<file path="src/rtl/ddr3_init_seq.sv">
// DDR3 power-up and mode-register initialization sequencer.
// Optional build macro DDR3_INIT_DLL_RESET_EN forces the DLL-reset bit (addr[8]) in the MR0 MRS.
module ddr3_init_seq #(
  parameter int unsigned T_RESET_CYC = 200,
  parameter int unsigned T_CKE_CYC   = 500,
  parameter int unsigned T_XPR       = 120,
  parameter int unsigned T_MRD       = 4,
  parameter int unsigned T_MOD       = 12,
  parameter int unsigned T_ZQINIT    = 512
) (
  input  logic        clk,
  input  logic        reset,
  input  logic        start,
  input  logic [15:0] mr0_val,
  input  logic [15:0] mr1_val,
  input  logic [15:0] mr2_val,
  input  logic [15:0] mr3_val,
  output logic        ddr_rst_n,
  output logic        cke,
  output logic        cs_n,
  output logic        ras_n,
  output logic        cas_n,
  output logic        we_n,
  output logic [2:0]  ba,
  output logic [15:0] addr,
  output logic        busy,
  output logic        done
);

  localparam int unsigned CNT_W = 16;

  // Wait states last N cycles: the counter is loaded with N-1 on entry, exit at 0.
  // MRD/MOD/ZQ waits hold N-1 NOP cycles after a command, hence N-2.
  localparam logic [CNT_W-1:0] RST_LD = CNT_W'(T_RESET_CYC - 1);
  localparam logic [CNT_W-1:0] CKE_LD = CNT_W'(T_CKE_CYC - 1);
  localparam logic [CNT_W-1:0] XPR_LD = CNT_W'(T_XPR - 1);
  localparam logic [CNT_W-1:0] MRD_LD = CNT_W'(T_MRD - 2);
  localparam logic [CNT_W-1:0] MOD_LD = CNT_W'(T_MOD - 2);
  localparam logic [CNT_W-1:0] ZQ_LD  = CNT_W'(T_ZQINIT - 2);

  typedef enum logic [3:0] {
    S_IDLE, S_RST_HOLD, S_CKE_WAIT, S_XPR, S_MRS,
    S_MRD_WAIT, S_ZQCL, S_ZQ_WAIT, S_DONE
  } state_t;

  state_t           state, state_nxt;
  logic [CNT_W-1:0] cnt, cnt_nxt;
  logic [1:0]       mrs_idx, mrs_idx_nxt;
  logic             latch_c;
  logic [15:0]      mr0_q, mr1_q, mr2_q, mr3_q;

  logic        ddr_rst_n_c, cke_c, cs_n_c, ras_n_c, cas_n_c, we_n_c, busy_c, done_c;
  logic [2:0]  ba_c;
  logic [15:0] addr_c, mr0_issue_c;

  // State, counters and latched mode-register payloads
  always_ff @(posedge clk or posedge reset) begin
    if (reset) begin
      state   <= S_IDLE;
      cnt     <= '0;
      mrs_idx <= '0;
      mr0_q   <= '0;
      mr1_q   <= '0;
      mr2_q   <= '0;
      mr3_q   <= '0;
    end else begin
      state   <= state_nxt;
      cnt     <= cnt_nxt;
      mrs_idx <= mrs_idx_nxt;
      if (latch_c) begin
        mr0_q <= mr0_val;
        mr1_q <= mr1_val;
        mr2_q <= mr2_val;
        mr3_q <= mr3_val;
      end
    end
  end

  // Next-state logic
  always_comb begin
    state_nxt   = state;
    cnt_nxt     = cnt;
    mrs_idx_nxt = mrs_idx;
    latch_c     = 1'b0;
    case (state)
      S_IDLE, S_DONE: begin
        if (start) begin
          state_nxt   = S_RST_HOLD;
          cnt_nxt     = RST_LD;
          mrs_idx_nxt = 2'd0;
          latch_c     = 1'b1;
        end
      end
      S_RST_HOLD: begin
        if (cnt == '0) begin
          state_nxt = S_CKE_WAIT;
          cnt_nxt   = CKE_LD;
        end else begin
          cnt_nxt = cnt - CNT_W'(1);
        end
      end
      S_CKE_WAIT: begin
        if (cnt == '0) begin
          state_nxt = S_XPR;
          cnt_nxt   = XPR_LD;
        end else begin
          cnt_nxt = cnt - CNT_W'(1);
        end
      end
      S_XPR: begin
        if (cnt == '0) state_nxt = S_MRS;
        else           cnt_nxt   = cnt - CNT_W'(1);
      end
      S_MRS: begin
        mrs_idx_nxt = mrs_idx + 2'd1;
        if (mrs_idx == 2'd3) begin
          if (T_MOD > 1) begin
            state_nxt = S_MRD_WAIT;
            cnt_nxt   = MOD_LD;
          end else begin
            state_nxt = S_ZQCL;
          end
        end else if (T_MRD > 1) begin
          state_nxt = S_MRD_WAIT;
          cnt_nxt   = MRD_LD;
        end
      end
      S_MRD_WAIT: begin
        // Index wraps to 0 once MR0 has gone out
        if (cnt == '0) state_nxt = (mrs_idx == 2'd0) ? S_ZQCL : S_MRS;
        else           cnt_nxt   = cnt - CNT_W'(1);
      end
      S_ZQCL: begin
        if (T_ZQINIT > 1) begin
          state_nxt = S_ZQ_WAIT;
          cnt_nxt   = ZQ_LD;
        end else begin
          state_nxt = S_DONE;
        end
      end
      S_ZQ_WAIT: begin
        if (cnt == '0) state_nxt = S_DONE;
        else           cnt_nxt   = cnt - CNT_W'(1);
      end
      default: state_nxt = S_IDLE;
    endcase
  end

`ifdef DDR3_INIT_DLL_RESET_EN
  assign mr0_issue_c = mr0_q | 16'h0100;
`else
  assign mr0_issue_c = mr0_q;
`endif

  // Pin values for the current state; registered below
  always_comb begin
    ddr_rst_n_c = 1'b1;
    cke_c       = 1'b1;
    cs_n_c      = 1'b0;
    ras_n_c     = 1'b1;
    cas_n_c     = 1'b1;
    we_n_c      = 1'b1;
    ba_c        = 3'd0;
    addr_c      = 16'h0000;
    busy_c      = 1'b1;
    done_c      = 1'b0;
    case (state)
      S_RST_HOLD: begin
        ddr_rst_n_c = 1'b0;
        cke_c       = 1'b0;
        cs_n_c      = 1'b1;
      end
      S_CKE_WAIT: begin
        cke_c  = 1'b0;
        cs_n_c = 1'b1;
      end
      S_XPR, S_MRD_WAIT, S_ZQ_WAIT: ;
      S_MRS: begin
        ras_n_c = 1'b0;
        cas_n_c = 1'b0;
        we_n_c  = 1'b0;
        case (mrs_idx)
          2'd0:    begin ba_c = 3'd2; addr_c = mr2_q;       end
          2'd1:    begin ba_c = 3'd3; addr_c = mr3_q;       end
          2'd2:    begin ba_c = 3'd1; addr_c = mr1_q;       end
          default: begin ba_c = 3'd0; addr_c = mr0_issue_c; end
        endcase
      end
      S_ZQCL: begin
        we_n_c = 1'b0;
        addr_c = 16'h0400;
      end
      S_DONE: begin
        busy_c = 1'b0;
        done_c = 1'b1;
      end
      default: begin
        ddr_rst_n_c = 1'b0;
        cke_c       = 1'b0;
        cs_n_c      = 1'b1;
        busy_c      = 1'b0;
      end
    endcase
  end

  // Output registers
  always_ff @(posedge clk or posedge reset) begin
    if (reset) begin
      ddr_rst_n <= 1'b0;
      cke       <= 1'b0;
      cs_n      <= 1'b1;
      ras_n     <= 1'b1;
      cas_n     <= 1'b1;
      we_n      <= 1'b1;
      ba        <= 3'd0;
      addr      <= 16'h0000;
      busy      <= 1'b0;
      done      <= 1'b0;
    end else begin
      ddr_rst_n <= ddr_rst_n_c;
      cke       <= cke_c;
      cs_n      <= cs_n_c;
      ras_n     <= ras_n_c;
      cas_n     <= cas_n_c;
      we_n      <= we_n_c;
      ba        <= ba_c;
      addr      <= addr_c;
      busy      <= busy_c;
      done      <= done_c;
    end
  end

endmodule

</file>
<file path="config.mk">
export PLATFORM = asap7
export DESIGN_NAME = ddr3_init_seq
export DESIGN_NICKNAME = d
export VERILOG_FILES = /design/src/rtl/ddr3_init_seq.sv
export SDC_FILE = /design/constraint.sdc
export NUM_CORES = 1
export LEC_CHECK = 0
export ABC_AREA = 1
export BUFFER_PORTS_ARGS = -buffer_cell BUFx2_ASAP7_75t_R
export CORE_AREA = 2.5 2.5 17.8 18
export CORNER = BC
export DETAILED_ROUTE_END_ITERATION = 7
export DIE_AREA = 0 0 20.3 20.5
export PLACE_DENSITY_LB_ADDON = 0.08
export SLEW_MARGIN = 10
export SYNTH_ARGS = -nofsm -noshare
export SYNTH_HDL_FRONTEND = slang
export SYNTH_SLANG_ARGS = --single-unit
</file>
<file path="constraint.sdc">
# times in ps, capacitances in fF
create_clock -name clk -period 395 [get_ports clk]
set_input_delay 0 -clock clk [delete_from_list [all_inputs] [get_ports clk]]
set_output_delay 0 -clock clk [all_outputs]
set_load 5 [all_outputs]
</file>
==> impl_metrics.prom, run 1 <==
# TYPE chip_impl_metric gauge
chip_impl_info{name="grt-busiest-layer",value="M3"} 1
chip_impl_metric{name="cts-buffers-inserted",unit=""} 9
chip_impl_metric{name="p_leak",unit="nW"} 66.3
chip_impl_info{name="timing.rr.start",value="state[1]"} 1
chip_impl_metric{name="cts_num_sinks",unit=""} 111
chip_impl_metric{name="synth.ff_latch_count",unit=""} 111
chip_impl_metric{name="worstPathMaxFanout",unit=""} 128
chip_impl_metric{name="detailedPlace.worstSlack",unit="ps"} 141
chip_impl_metric{name="port-buffer-count",unit=""} 92
chip_impl_metric{name="combined_global_route_utilization_of_all_metal_layers",unit=""} 0.0561
chip_impl_metric{name="ios",unit=""} 94
chip_impl_metric{name="slew_hr",unit=""} -0.0850
chip_impl_metric{name="fin_worst_hold_slack",unit="ps"} 2.46
chip_impl_metric{name="ir_worst_vdd",unit="mV"} 2.55
chip_impl_metric{name="synth.lib_cells_used.distinct",unit=""} 29
chip_impl_metric{name="wl_cell",unit="um"} 1.83
chip_impl_metric{name="path_clk_slew",unit="ps"} 26
chip_impl_info{name="run_status",value="finished, violations left"} 1
chip_impl_metric{name="initial_utilization",unit=""} 0.350
chip_impl_metric{name="post_route_cells_drive_above_1_share",unit=""} 0.454
chip_impl_metric{name="synth.yosys.warnings",unit=""} 1
chip_impl_metric{name="instance_area_after_placement",unit="sq um"} 93.4
chip_impl_info{name="violations",value="slew limit"} 1
chip_impl_metric{name="drtPass1Iterations",unit=""} 2
chip_impl_metric{name="postRouteAntennaNets",unit=""} 0
chip_impl_metric{name="fillerInstances",unit=""} 1224
chip_impl_metric{name="power.density_cell_area",unit="mW/mm^2"} 5670
chip_impl_metric{name="syn_area_per_cell",unit="sq um"} 0.154
chip_impl_metric{name="global_route.usage.m4",unit=""} 0.0271
chip_impl_metric{name="synth_sequential_area_ratio",unit=""} 0.523
chip_impl_metric{name="arrival",unit="ps"} 361
chip_impl_metric{name="r2r_cells",unit=""} 5
chip_impl_metric{name="synth.cell_area",unit="sq um"} 80.5
chip_impl_metric{name="worst-endpoint-required",unit="ps"} 446
chip_impl_metric{name="clock_latency",unit="ps"} 53
chip_impl_metric{name="via_count",unit=""} 6368
chip_impl_info{name="worstPathCellList",value="AND4x2 -> BUFx6f -> NOR2x1 -> AO21x1 -> BUFx2"} 1
chip_impl_metric{name="path_buf_inv",unit=""} 2
chip_impl_metric{name="final.period_utilization",unit=""} 0.785
chip_impl_info{name="synth_flop_cell",value="DFFASRHQNx1"} 1
chip_impl_metric{name="fmaxAchievable",unit="MHz"} 3230
chip_impl_metric{name="ctsHtreeMaxLevel",unit=""} 3
chip_impl_metric{name="areaGrowthSynthToFinish",unit="%"} 42.9
chip_impl_metric{name="finalCriticalPeriod",unit="ps"} 310
chip_impl_metric{name="cap_violations",unit=""} 0
chip_impl_metric{name="r2r_setup_slack",unit="ps"} 85
chip_impl_info{name="timing.setup.critical_path_class",value="register to register"} 1
chip_impl_metric{name="detail_route.vias_per_cell",unit=""} 5.82
chip_impl_metric{name="globalRoute.totalOverflow",unit=""} 0
chip_impl_metric{name="dieWidth",unit="um"} 20.3
chip_impl_metric{name="wl_final",unit="um"} 2000
chip_impl_metric{name="final.setup.tns",unit="ps"} 0
chip_impl_metric{name="total_non_filler_cell_area_in_the_finished_layout",unit="sq um"} 115
chip_impl_metric{name="final_nets",unit=""} 1045
chip_impl_metric{name="final_max_slew_viol_count",unit=""} 44
chip_impl_metric{name="fin_ws",unit="ps"} 85.1
chip_impl_info{name="cts_root_buffer_type",value="BUFx4"} 1
chip_impl_metric{name="drc_errors",unit=""} 0
chip_impl_metric{name="hpwlAfterDp",unit="um"} 1340
chip_impl_metric{name="grt_first_pass_wirelength",unit="um"} 2990
chip_impl_metric{name="antenna-diode-count",unit=""} 0
chip_impl_metric{name="finalSetupViolCount",unit=""} 0
chip_impl_metric{name="syn-instance-count",unit=""} 524
chip_impl_info{name="crit-reg2reg-capture",value="mr0_issue_c[5]"} 1
chip_impl_info{name="hold_class",value="input port to asynchronous set/reset pin"} 1
chip_impl_metric{name="ctsResizeCount",unit=""} 0
chip_impl_info{name="worst_path_max_delay_cell",value="DFFASRHQNx1"} 1
chip_impl_metric{name="globalRoutem2Util",unit=""} 0.115
chip_impl_metric{name="grtUsagem3",unit=""} 0.117
chip_impl_info{name="crit_path_end_kind",value="register"} 1
chip_impl_metric{name="die_area",unit="sq um"} 416
chip_impl_metric{name="floorplan.die.height",unit="um"} 20.5
chip_impl_metric{name="cts_max_path_buffers",unit=""} 2
chip_impl_metric{name="synth_async_sr_flop_share",unit=""} 1.00
chip_impl_metric{name="number_of_global_route_vias_before_repair",unit=""} 5777
chip_impl_metric{name="gp_routability_congestion",unit=""} 0.532
chip_impl_metric{name="hold_violations",unit=""} 0
chip_impl_metric{name="grt_max_degree",unit=""} 129
chip_impl_metric{name="detailedRoute.firstIterationViolations",unit=""} 123
chip_impl_info{name="worst_setup_path_start_kind",value="register"} 1
chip_impl_info{name="cts_tree",value="done"} 1
chip_impl_metric{name="skew",unit="ps"} 4.40
chip_impl_metric{name="worst-slew-pin-transition",unit="ps"} 347
chip_impl_info{name="crit_family",value="flip-flops"} 1
chip_impl_metric{name="rows",unit=""} 56
chip_impl_metric{name="worst_path_largest_cell_delay",unit="ps"} 70
chip_impl_metric{name="core-area",unit="sq um"} 230
chip_impl_info{name="grt_setup_unrepaired",value="false"} 1
[metrics by stage]
| stage | cells | total power, mW | utilization |
|---|---|---|---|
| final | 1095 | 0.653 | 0.500 |
| after global placement | 816 | 0.367 | 0.406 |
| after global routing | 1095 | 0.671 | 0.500 |
| after CTS | 1000 | 0.639 | 0.469 |
| after floorplan | 634 | 0.352 | - |
| after detailed placement | 816 | 0.367 | 0.406 |
[timing repair]
item | CTS | global route
hold buffers | 168 | 94
endpoints found under the setup margin | 0 | 0
endpoints found under the hold margin | 105 | 106
setup buffers | 0 | 0
[cell type report]
type,instances,area (sq um),share of cell area
flip-flops and latches,111,42.1,0.366
multi-input cells,330,33.5,0.291
repair buffers,361,26.6,0.231
tie cells,112,4.90,0.0426
well taps,112,3.27,0.0284
inverters,53,2.39,0.0208
clock buffers,11,1.33,0.0115
clock inverters,5,0.977,0.00849
[how the worst max path moves through the flow]
stage,to,start,slack (ps),cells past startpoint
6_report,mr0_issue_c[5],state[1],85,5
4_1_cts,cnt[8],cnt[0],138,7
3_3_place_gp,cnt[8],cnt[0],145,7
3_5_place_dp,cnt[8],cnt[0],141,7
5_1_grt,mr0_issue_c[1],state[1],91,5
2_1_floorplan,cas_n,reset,103,1
[cell usage in the layout (no fill, tap or decap), drive strengths merged]
cell type | synthesis | final
OR4 | 3 | 3
NOR2 | 99 | 99
INV | 53 | 56
OA211 | 3 | 3
OR2 | 3 | 3
AND2 | 8 | 8
TIELO | 1 | 1
OA21 | 5 | 5
CKINVDC | 0 | 2
NAND3 | 5 | 5
NAND2 | 32 | 32
OA22 | 30 | 30
BUF | 28 | 372
AND3 | 7 | 7
TIEHI | 1 | 111
AOI21 | 27 | 27
AOI22 | 1 | 1
AND4 | 2 | 2
XNOR2 | 1 | 1
DFFASRHQN | 111 | 111
NOR3 | 1 | 1
AO21 | 84 | 84
OAI21 | 17 | 17
XOR2 | 2 | 2
[cells by family (layout without fill, tap and decap cells)]
logic type | after synthesis | in the layout | synth area share
compound gates | 167 | 167 | 0.222
simple gates | 160 | 160 | 0.188
flops | 111 | 111 | 0.523
buf+inv | 81 | 430 | 0.0603
xor+xnor | 3 | 3 | 0.00598
other cells | 2 | 112 | 0.00109
[Yosys cell counts (3+ instances only)]
cell | number | share of area
OR2x2 | 3 | 0.0033
OR4x1 | 3 | 0.0038
OA22x2 | 30 | 0.054
OA211x2 | 3 | 0.0043
BUFx6f | 5 | 0.0091
NAND3x1 | 5 | 0.010
INVx2 | 4 | 0.0029
AND3x1 | 7 | 0.0076
INVx1 | 49 | 0.027
AOI21x1 | 27 | 0.039
NAND2x2 | 5 | 0.0091
BUFx2 | 20 | 0.018
AND2x2 | 8 | 0.0087
DFFASRHQNx1 | 111 | 0.52
OAI21x1 | 17 | 0.025
NOR2x2 | 6 | 0.011
NOR2x1 | 93 | 0.10
AO21x1 | 84 | 0.091
NAND2x1 | 27 | 0.029
OA21x2 | 5 | 0.0063
[flip-flops by register name, indices dropped and copies added (netlist names), 2 cells and up]
| name | flops |
|---|---|
| mrs_idx | 2 |
| mr0_issue_c | 16 |
| cnt | 16 |
| mr3_q | 16 |
| mr2_q | 16 |
| mr1_q | 16 |
| addr | 16 |
| state | 4 |
| ba | 2 |
[worst register-to-register path: cells and delay by family (launching register included)]
kind	cells	stage delay [ps]
AOI/OAI and AO/OA	1	22
buffers and inverters	2	43
and+or+nand+nor	2	176
DFF	1	70
[metal layers]
layer	wire, um	vias up
M4	178	59
M3	982	255
M6	0	0
M5	97	0
M7	0	-
M2	743	3542
M1	-	2512
[power by group]
part	switching (mW)	internal [mW]	leakage, nW	total [mW]
Sequential	0	0.320	13.5	0.320
Clock	0.158	0.0958	1.51	0.254
Combinational	0.0343	0.0448	51.3	0.0791
Total	0.192	0.461	66.3	0.653
Note: power is estimated with default switching activity, not from simulation.
==> run 2, diff against run 1 <==
--- a/config.mk
+++ b/config.mk
@@ -5,12 +5,12 @@
 export SDC_FILE = /design/constraint.sdc
 export NUM_CORES = 1
 export LEC_CHECK = 0
-export ABC_AREA = 1
+export ABC_AREA = 0
 export BUFFER_PORTS_ARGS = -buffer_cell BUFx2_ASAP7_75t_R
-export CORE_AREA = 2.5 2.5 17.8 18
+export CORE_AREA = 2.5 2.5 17.9 18.1
 export CORNER = BC
 export DETAILED_ROUTE_END_ITERATION = 7
-export DIE_AREA = 0 0 20.3 20.5
+export DIE_AREA = 0 0 20.4 20.6
 export PLACE_DENSITY_LB_ADDON = 0.08
 export SLEW_MARGIN = 10
 export SYNTH_ARGS = -nofsm -noshare
==> constraint.sdc (replaced) <==
# times in ps, capacitances in fF
create_clock -name clk -period 280 [get_ports clk]
set_input_delay 0 -clock clk [delete_from_list [all_inputs] [get_ports clk]]
set_output_delay 0 -clock clk [all_outputs]
set_load 5 [all_outputs]
==> impl_metrics.prom, run 2 <==
# TYPE chip_impl_metric gauge
chip_impl_info{name="run_status",value="completed"} 1
chip_impl_metric{name="via_count",unit=""} 6595
chip_impl_metric{name="synth.ff_latch_count",unit=""} 111
chip_impl_metric{name="ios",unit=""} 94
chip_impl_metric{name="rows",unit=""} 57
chip_impl_metric{name="arrival",unit="ps"} 290
chip_impl_metric{name="grt_first_pass_wirelength",unit="um"} 3070
chip_impl_info{name="grt_setup_unrepaired",value="false"} 1
chip_impl_metric{name="p_leak",unit="nW"} 61.8
chip_impl_metric{name="floorplan.die.height",unit="um"} 20.6
chip_impl_metric{name="clock_latency",unit="ps"} 51
chip_impl_metric{name="final_max_slew_viol_count",unit=""} 0
chip_impl_metric{name="wl_cell",unit="um"} 1.81
chip_impl_metric{name="cts-buffers-inserted",unit=""} 9
chip_impl_metric{name="detailedPlace.worstSlack",unit="ps"} 48.9
chip_impl_metric{name="areaGrowthSynthToFinish",unit="%"} 42.3
chip_impl_metric{name="synth.lib_cells_used.distinct",unit=""} 37
chip_impl_metric{name="worst-slew-pin-transition",unit="ps"} 134
chip_impl_metric{name="switching_power",unit="uW"} 850
chip_impl_info{name="worstPathCellList",value="AND3x1 -> NAND2x2 -> BUFx6f -> NAND2x1 -> OA21x2 -> BUFx2"} 1
chip_impl_metric{name="combined_global_route_utilization_of_all_metal_layers",unit=""} 0.0561
chip_impl_info{name="cts_root_buffer_type",value="BUFx4"} 1
chip_impl_info{name="ys_top_cells_by_area",value="DFFASRHQNx1 (52%), OA21x2 (12%), NAND2x1 (7.7%)"} 1
chip_impl_metric{name="dieWidth",unit="um"} 20.4
chip_impl_metric{name="intPower",unit="mW"} 1.72
chip_impl_metric{name="cts_num_sinks",unit=""} 111
chip_impl_metric{name="drtPass1Iterations",unit=""} 4
chip_impl_metric{name="worstPathMaxFanout",unit=""} 30
chip_impl_metric{name="die_area",unit="sq um"} 420
chip_impl_metric{name="post_synthesis_compound_gate_area_fraction",unit=""} 0.219
chip_impl_metric{name="final.setup.tns",unit="ps"} 0
chip_impl_info{name="synth_flop_cell",value="DFFASRHQNx1"} 1
chip_impl_metric{name="xor_and_xnor_area_share_after_synthesis",unit=""} 0.00984
chip_impl_metric{name="drc_errors",unit=""} 0
chip_impl_metric{name="seqPwrFrac",unit=""} 0.413
chip_impl_info{name="worst_path_max_delay_cell",value="DFFASRHQNx1"} 1
chip_impl_metric{name="basic_gate_share_of_the_synthesized_area_counting_and_or_nand_and_nor_cells",unit=""} 0.181
chip_impl_metric{name="synth.yosys.warnings",unit=""} 1
chip_impl_metric{name="hpwlAfterDp",unit="um"} 1400
chip_impl_info{name="worst_setup_path_start_kind",value="register"} 1
chip_impl_metric{name="power.density_cell_area",unit="mW/mm^2"} 22200
chip_impl_metric{name="fillerInstances",unit=""} 1271
chip_impl_info{name="timing.setup.critical_path_class",value="register to register"} 1
chip_impl_metric{name="antenna-diode-count",unit=""} 0
chip_impl_metric{name="ir_worst_vdd",unit="mV"} 4.81
chip_impl_metric{name="report.power.total",unit="mW"} 2.57
chip_impl_info{name="hold_class",value="input port to asynchronous set/reset pin"} 1
chip_impl_info{name="crit_path_end_kind",value="register"} 1
chip_impl_metric{name="path_clk_slew",unit="ps"} 24
chip_impl_metric{name="seq_area",unit="sq um"} 42.1
chip_impl_metric{name="cap_violations",unit=""} 0
chip_impl_metric{name="synthDominantCellAreaShare",unit=""} 0.516
chip_impl_metric{name="hold_violations",unit=""} 0
chip_impl_metric{name="slew_hr",unit=""} 0.580
chip_impl_metric{name="sum_of_routed_wire_segments_on_m2",unit="um"} 883
chip_impl_metric{name="syn_area_per_cell",unit="sq um"} 0.148
chip_impl_metric{name="yosys.area_share.adder",unit=""} 0
chip_impl_metric{name="port-buffer-count",unit=""} 92
chip_impl_info{name="cts_tree",value="done"} 1
chip_impl_metric{name="synth_async_sr_flop_share",unit=""} 1.00
chip_impl_info{name="layout_commonest_cell",value="BUFx2"} 1
chip_impl_metric{name="worst_path_largest_cell_delay",unit="ps"} 77
chip_impl_info{name="layout_common_cells",value="BUFx2 (356), DFFASRHQNx1 (111), TIEHIx1 (111)"} 1
chip_impl_metric{name="wl_m3",unit="um"} 918
chip_impl_metric{name="final_nets",unit=""} 1073
chip_impl_metric{name="grt_max_degree",unit=""} 44
chip_impl_metric{name="core-area",unit="sq um"} 236
chip_impl_metric{name="power.switching_fraction",unit=""} 0.330
chip_impl_info{name="netlist.top_cell.by_area",value="DFFASRHQNx1"} 1
chip_impl_metric{name="gp_routability_congestion",unit=""} 0.523
chip_impl_metric{name="power.clock.fraction",unit=""} 0.121
chip_impl_metric{name="finalSetupViolCount",unit=""} 0
chip_impl_metric{name="detailedRoute.firstIterationViolations",unit=""} 190
chip_impl_metric{name="initial_utilization",unit=""} 0.345
chip_impl_metric{name="total_non_filler_cell_area_in_the_finished_layout",unit="sq um"} 116
chip_impl_metric{name="globalRoute.totalOverflow",unit=""} 0
chip_impl_metric{name="m4_routed_wirelength",unit="um"} 154
chip_impl_info{name="most_common_cell_in_the_netlist",value="DFFASRHQNx1"} 1
chip_impl_metric{name="finalCriticalPeriod",unit="ps"} 250
chip_impl_metric{name="synth.cell_area",unit="sq um"} 81.5
chip_impl_metric{name="fin_ws",unit="ps"} 29.5
chip_impl_info{name="synth_comb_area_leader",value="compound AO/OA/AOI/OAI gates"} 1
chip_impl_metric{name="wl_final",unit="um"} 2030
chip_impl_metric{name="area_occupied_by_multi_input_gates",unit="sq um"} 33.5
chip_impl_metric{name="instance_area_after_placement",unit="sq um"} 94.9
chip_impl_metric{name="final.period_utilization",unit=""} 0.895
chip_impl_metric{name="syn-instance-count",unit=""} 550
chip_impl_info{name="synthTopCellsByCount",value="DFFASRHQNx1 (111), OA21x2 (94), NAND2x1 (72)"} 1
chip_impl_metric{name="fmaxAchievable",unit="MHz"} 3990
chip_impl_metric{name="cts_max_path_buffers",unit=""} 2
chip_impl_metric{name="utilization",unit=""} 0.491
chip_impl_metric{name="post_route_cells_drive_above_1_share",unit=""} 0.564
chip_impl_metric{name="ctsHtreeMaxLevel",unit=""} 3
chip_impl_metric{name="worst-endpoint-required",unit="ps"} 320
chip_impl_metric{name="postRouteAntennaNets",unit=""} 0
chip_impl_metric{name="skew",unit="ps"} 4.76
chip_impl_metric{name="proportion_of_power_drawn_by_combinational_gates",unit=""} 0.466
chip_impl_metric{name="synth_sequential_area_ratio",unit=""} 0.516
chip_impl_metric{name="number_of_global_route_vias_before_repair",unit=""} 5908
chip_impl_metric{name="detail_route.vias_per_cell",unit=""} 5.86
## run 2: metal layers
metal  vias to the layer above  GRT usage  share of wire
M7                           -          0              0
M6                           0          0              0
M5                           0     0.0171          0.037
M4                          52     0.0191          0.076
M3                         263      0.103           0.45
M2                        3672      0.136           0.43
M1                        2608          -              -
## run 2: worst paths after layout
| kind | startpoint | to | slack, ps | cells after the start |
|---|---|---|---|---|
| min in group clk | mr0_val[14] | mr0_issue_c[14] | 6 | 6 |
| min reg2reg | cnt[4] | cnt[4] | 42 | 1 |
| max reg2reg | state[0] | mr1_q[8] | 30 | 6 |
| min | reset | cas_n | 3 | 6 |
| max | state[0] | mr1_q[8] | 30 | 6 |
| max in group asynchronous | reset | mr3_q[7] | 197 | 7 |
## run 2: critical path, delay by kind of cell (launching register included)
family | cells | cell delay, ps
and+or+nand+nor | 3 | 83
DFF | 1 | 77
buffers and inverters | 2 | 43
AOI/OAI and AO/OA | 1 | 17
## run 2: power by group through the flow
stage	registers (mW)	logic [mW]	clock network, mW
2_1_floorplan	1.04	0.881	0
3_3_place_gp	1.08	0.941	0
3_5_place_dp	1.08	0.942	0
4_1_cts	1.06	1.15	0.322
5_1_grt	1.08	1.26	0.337
6_report	1.06	1.20	0.313
## run 2: final cells by class
cell class,instances,area share
clock buffer,9,0.00792
clock inverter,7,0.00742
inverter,68,0.0258
multi-input combinational,333,0.289
sequential,111,0.363
tap,114,0.0287
tie,112,0.0422
timing repair buffer,371,0.237
## run 2: stage by stage
step	std cells	hold slack, ps
finish	1125	2.60
detailed placement	845	16.0
global placement	845	15.8
global route	1125	3.18
CTS	1035	-39.9
floorplan	660	2.92
## run 2: logic make-up after synthesis
logic type / count (synthesis)
AND/OR/NAND/NOR: 160
flip-flops: 111
other: 2
XOR/XNOR: 5
buffers and inverters: 104
AO/OA/AOI/OAI: 168
## run 2: timing repair
action | 4_1_cts | 5_1_grt
resized for setup | 0 | 0
hold buffers | 174 | 90
setup buffers | 0 | 0
endpoints found under the hold margin | 82 | 82
==> run 3, diff against run 2 <==
--- a/config.mk
+++ b/config.mk
@@ -7,10 +7,10 @@
 export LEC_CHECK = 0
 export ABC_AREA = 0
 export BUFFER_PORTS_ARGS = -buffer_cell BUFx2_ASAP7_75t_R
-export CORE_AREA = 2.5 2.5 17.9 18.1
+export CORE_AREA = 1.2 1.2 16.6 16.8
 export CORNER = BC
 export DETAILED_ROUTE_END_ITERATION = 7
-export DIE_AREA = 0 0 20.4 20.6
+export DIE_AREA = 0 0 17.8 18
 export PLACE_DENSITY_LB_ADDON = 0.08
 export SLEW_MARGIN = 10
 export SYNTH_ARGS = -nofsm -noshare
==> impl_metrics.prom, run 3 (synthesis gave the netlist of run 2 again) <==
# TYPE chip_impl_metric gauge
chip_impl_metric{name="grtUsagem3",unit=""} 0.138
chip_impl_info{name="layout_commonest_cell",value="BUFx2"} 1
chip_impl_metric{name="final.setup.tns",unit="ps"} 0
chip_impl_metric{name="port-buffer-count",unit=""} 92
chip_impl_metric{name="p_leak",unit="nW"} 61.9
chip_impl_metric{name="core-area",unit="sq um"} 236
chip_impl_metric{name="final_nets",unit=""} 1073
chip_impl_metric{name="dieWidth",unit="um"} 17.8
chip_impl_info{name="crit_family",value="flip-flops"} 1
chip_impl_metric{name="grt_first_pass_wirelength",unit="um"} 2970
chip_impl_metric{name="r2r_setup_slack",unit="ps"} 35
chip_impl_metric{name="cts_num_sinks",unit=""} 111
chip_impl_metric{name="global_route.usage.m4",unit=""} 0.0182
chip_impl_metric{name="wl_cell",unit="um"} 1.70
chip_impl_info{name="crit-reg2reg-capture",value="mr2_q[15]"} 1
chip_impl_metric{name="areaGrowthSynthToFinish",unit="%"} 43.0
chip_impl_metric{name="slew_hr",unit=""} 0.680
chip_impl_metric{name="final_max_slew_viol_count",unit=""} 0
chip_impl_metric{name="worst-endpoint-required",unit="ps"} 320
chip_impl_metric{name="rows",unit=""} 57
chip_impl_metric{name="post_route_cells_drive_above_1_share",unit=""} 0.564
chip_impl_info{name="worst_setup_path_endpoint",value="mr2_q[15]"} 1
chip_impl_metric{name="wl_final",unit="um"} 1920
chip_impl_info{name="timing.rr.start",value="state[0]"} 1
chip_impl_metric{name="combined_global_route_utilization_of_all_metal_layers",unit=""} 0.0715
chip_impl_metric{name="final.period_utilization",unit=""} 0.874
chip_impl_info{name="worstPathCellList",value="AND3x1 -> NAND2x2 -> BUFx3 -> NAND2x1 -> OA21x2 -> BUFx2"} 1
chip_impl_info{name="timing.setup.critical_path_class",value="register to register"} 1
chip_impl_info{name="run_status",value="completed"} 1
chip_impl_metric{name="cts_max_path_buffers",unit=""} 2
chip_impl_metric{name="hold_violations",unit=""} 0
chip_impl_metric{name="die_area",unit="sq um"} 320
chip_impl_info{name="cts_root_buffer_type",value="BUFx4"} 1
chip_impl_metric{name="worst-slew-pin-transition",unit="ps"} 103
chip_impl_metric{name="worstPathMaxFanout",unit=""} 37
chip_impl_metric{name="globalRoute.totalOverflow",unit=""} 0
chip_impl_metric{name="cts-buffers-inserted",unit=""} 9
chip_impl_metric{name="hpwlAfterDp",unit="um"} 1280
chip_impl_metric{name="crit_cells",unit=""} 6
chip_impl_metric{name="worst_path_largest_cell_delay",unit="ps"} 78
chip_impl_metric{name="postRouteAntennaNets",unit=""} 0
chip_impl_metric{name="detail_route.vias_per_cell",unit=""} 5.92
chip_impl_metric{name="report.power.total",unit="mW"} 2.60
chip_impl_metric{name="arrival",unit="ps"} 285
chip_impl_metric{name="drtPass1Iterations",unit=""} 4
chip_impl_metric{name="floorplan.die.height",unit="um"} 18
chip_impl_metric{name="power.density_cell_area",unit="mW/mm^2"} 22300
chip_impl_info{name="cts_tree",value="done"} 1
chip_impl_metric{name="ir_worst_vdd",unit="mV"} 4.85
chip_impl_metric{name="number_of_global_route_vias_before_repair",unit=""} 5960
chip_impl_metric{name="via_count",unit=""} 6665
chip_impl_metric{name="drc_errors",unit=""} 0
chip_impl_metric{name="path_buf_inv",unit=""} 2
chip_impl_info{name="layout_common_cells",value="BUFx2 (356), DFFASRHQNx1 (111), TIEHIx1 (111)"} 1
chip_impl_metric{name="clock_latency",unit="ps"} 54
chip_impl_metric{name="skew",unit="ps"} 5.45
chip_impl_metric{name="r2r_cells",unit=""} 6
chip_impl_metric{name="antenna-diode-count",unit=""} 0
chip_impl_info{name="crit_path_end_kind",value="register"} 1
chip_impl_info{name="grt-busiest-layer",value="M2"} 1
chip_impl_metric{name="fin_ws",unit="ps"} 35.3
chip_impl_metric{name="gp_routability_congestion",unit=""} 0.547
chip_impl_metric{name="globalRoutem2Util",unit=""} 0.176
chip_impl_info{name="grt_setup_unrepaired",value="false"} 1
chip_impl_info{name="worst_setup_path_start_kind",value="register"} 1
chip_impl_metric{name="grt_max_degree",unit=""} 62
chip_impl_metric{name="fmaxAchievable",unit="MHz"} 4090
chip_impl_metric{name="initial_utilization",unit=""} 0.345
chip_impl_metric{name="finalSetupViolCount",unit=""} 0
chip_impl_metric{name="detailedRoute.firstIterationViolations",unit=""} 178
chip_impl_metric{name="ios",unit=""} 94
chip_impl_metric{name="path_clk_slew",unit="ps"} 31
chip_impl_metric{name="detailedPlace.worstSlack",unit="ps"} 50.7
chip_impl_info{name="worst_path_max_delay_cell",value="DFFASRHQNx1"} 1
chip_impl_metric{name="cap_violations",unit=""} 0
chip_impl_info{name="hold_class",value="input port to register"} 1
chip_impl_info{name="worst_setup_path_startpoint",value="state[0]"} 1
chip_impl_metric{name="ctsHtreeMaxLevel",unit=""} 3
chip_impl_metric{name="finalCriticalPeriod",unit="ps"} 245
## run 3: how the worst min path moves through the flow
| stage | startpoint | endpoint | cells past startpoint |
|---|---|---|---|
| 3_5_place_dp | mr1_val[5] | mr1_q[5] | 2 |
| 2_1_floorplan | mr1_val[5] | mr1_q[5] | 1 |
| 6_report | mr1_val[8] | mr1_q[8] | 6 |
| 4_1_cts | mr3_val[10] | mr3_q[10] | 2 |
| 5_1_grt | mr1_val[7] | mr1_q[7] | 6 |
| 3_3_place_gp | mr1_val[5] | mr1_q[5] | 2 |
## run 3: timing repair
action,CTS,global route
hold buffers,174,90
setup buffers,0,0
endpoints found under the setup margin,0,0
resized for setup,0,0
hold endpoints to repair,99,99
## run 3: layout make-up
class                   instances  area, sq um
fillers                      1248          119
repair buffers                371         27.5
tie cells                     112         4.90
well taps                     114         3.32
clock inverters                 7         1.40
clock buffers                   9        0.919
multi-input cells             333         33.5
flip-flops and latches        111         42.1
inverters                      68         2.99
## run 3: stage by stage
step | hold WS [ps] | area (sq um) | util | instances
after floorplan | 2.92 | 86.3 | - | 660
after global placement | 15.7 | 95.0 | 0.403 | 845
after detailed placement | 16.0 | 95.0 | 0.403 | 845
after CTS | -40.4 | 110 | 0.466 | 1035
after global routing | 0.759 | 117 | 0.494 | 1125
final | 3.78 | 117 | 0.494 | 1125
## run 3: layer usage
layer / vias up / part of all wire / wire [um]
M1: 2608 / - / -
M2: 3751 / 0.44 / 835
M3: 257 / 0.48 / 913
M4: 49 / 0.060 / 115
M5: 0 / 0.027 / 52
M6: 0 / 0 / 0
M7: - / 0 / 0
## run 3: where the power goes
group	leakage [nW]	switching (mW)	internal (mW)	total (mW)
logic	47.6	0.459	0.751	1.21
registers	13.0	0.181	0.878	1.06
clock network	1.30	0.231	0.102	0.333
## run 3: worst reg2reg max path, stage delays in order (launching register included)
cell         delay [ps]
DFFASRHQNx1          78
AND3x1               42
NAND2x2              12
BUFx3                33
NAND2x1              38
OA21x2               18
BUFx2                13
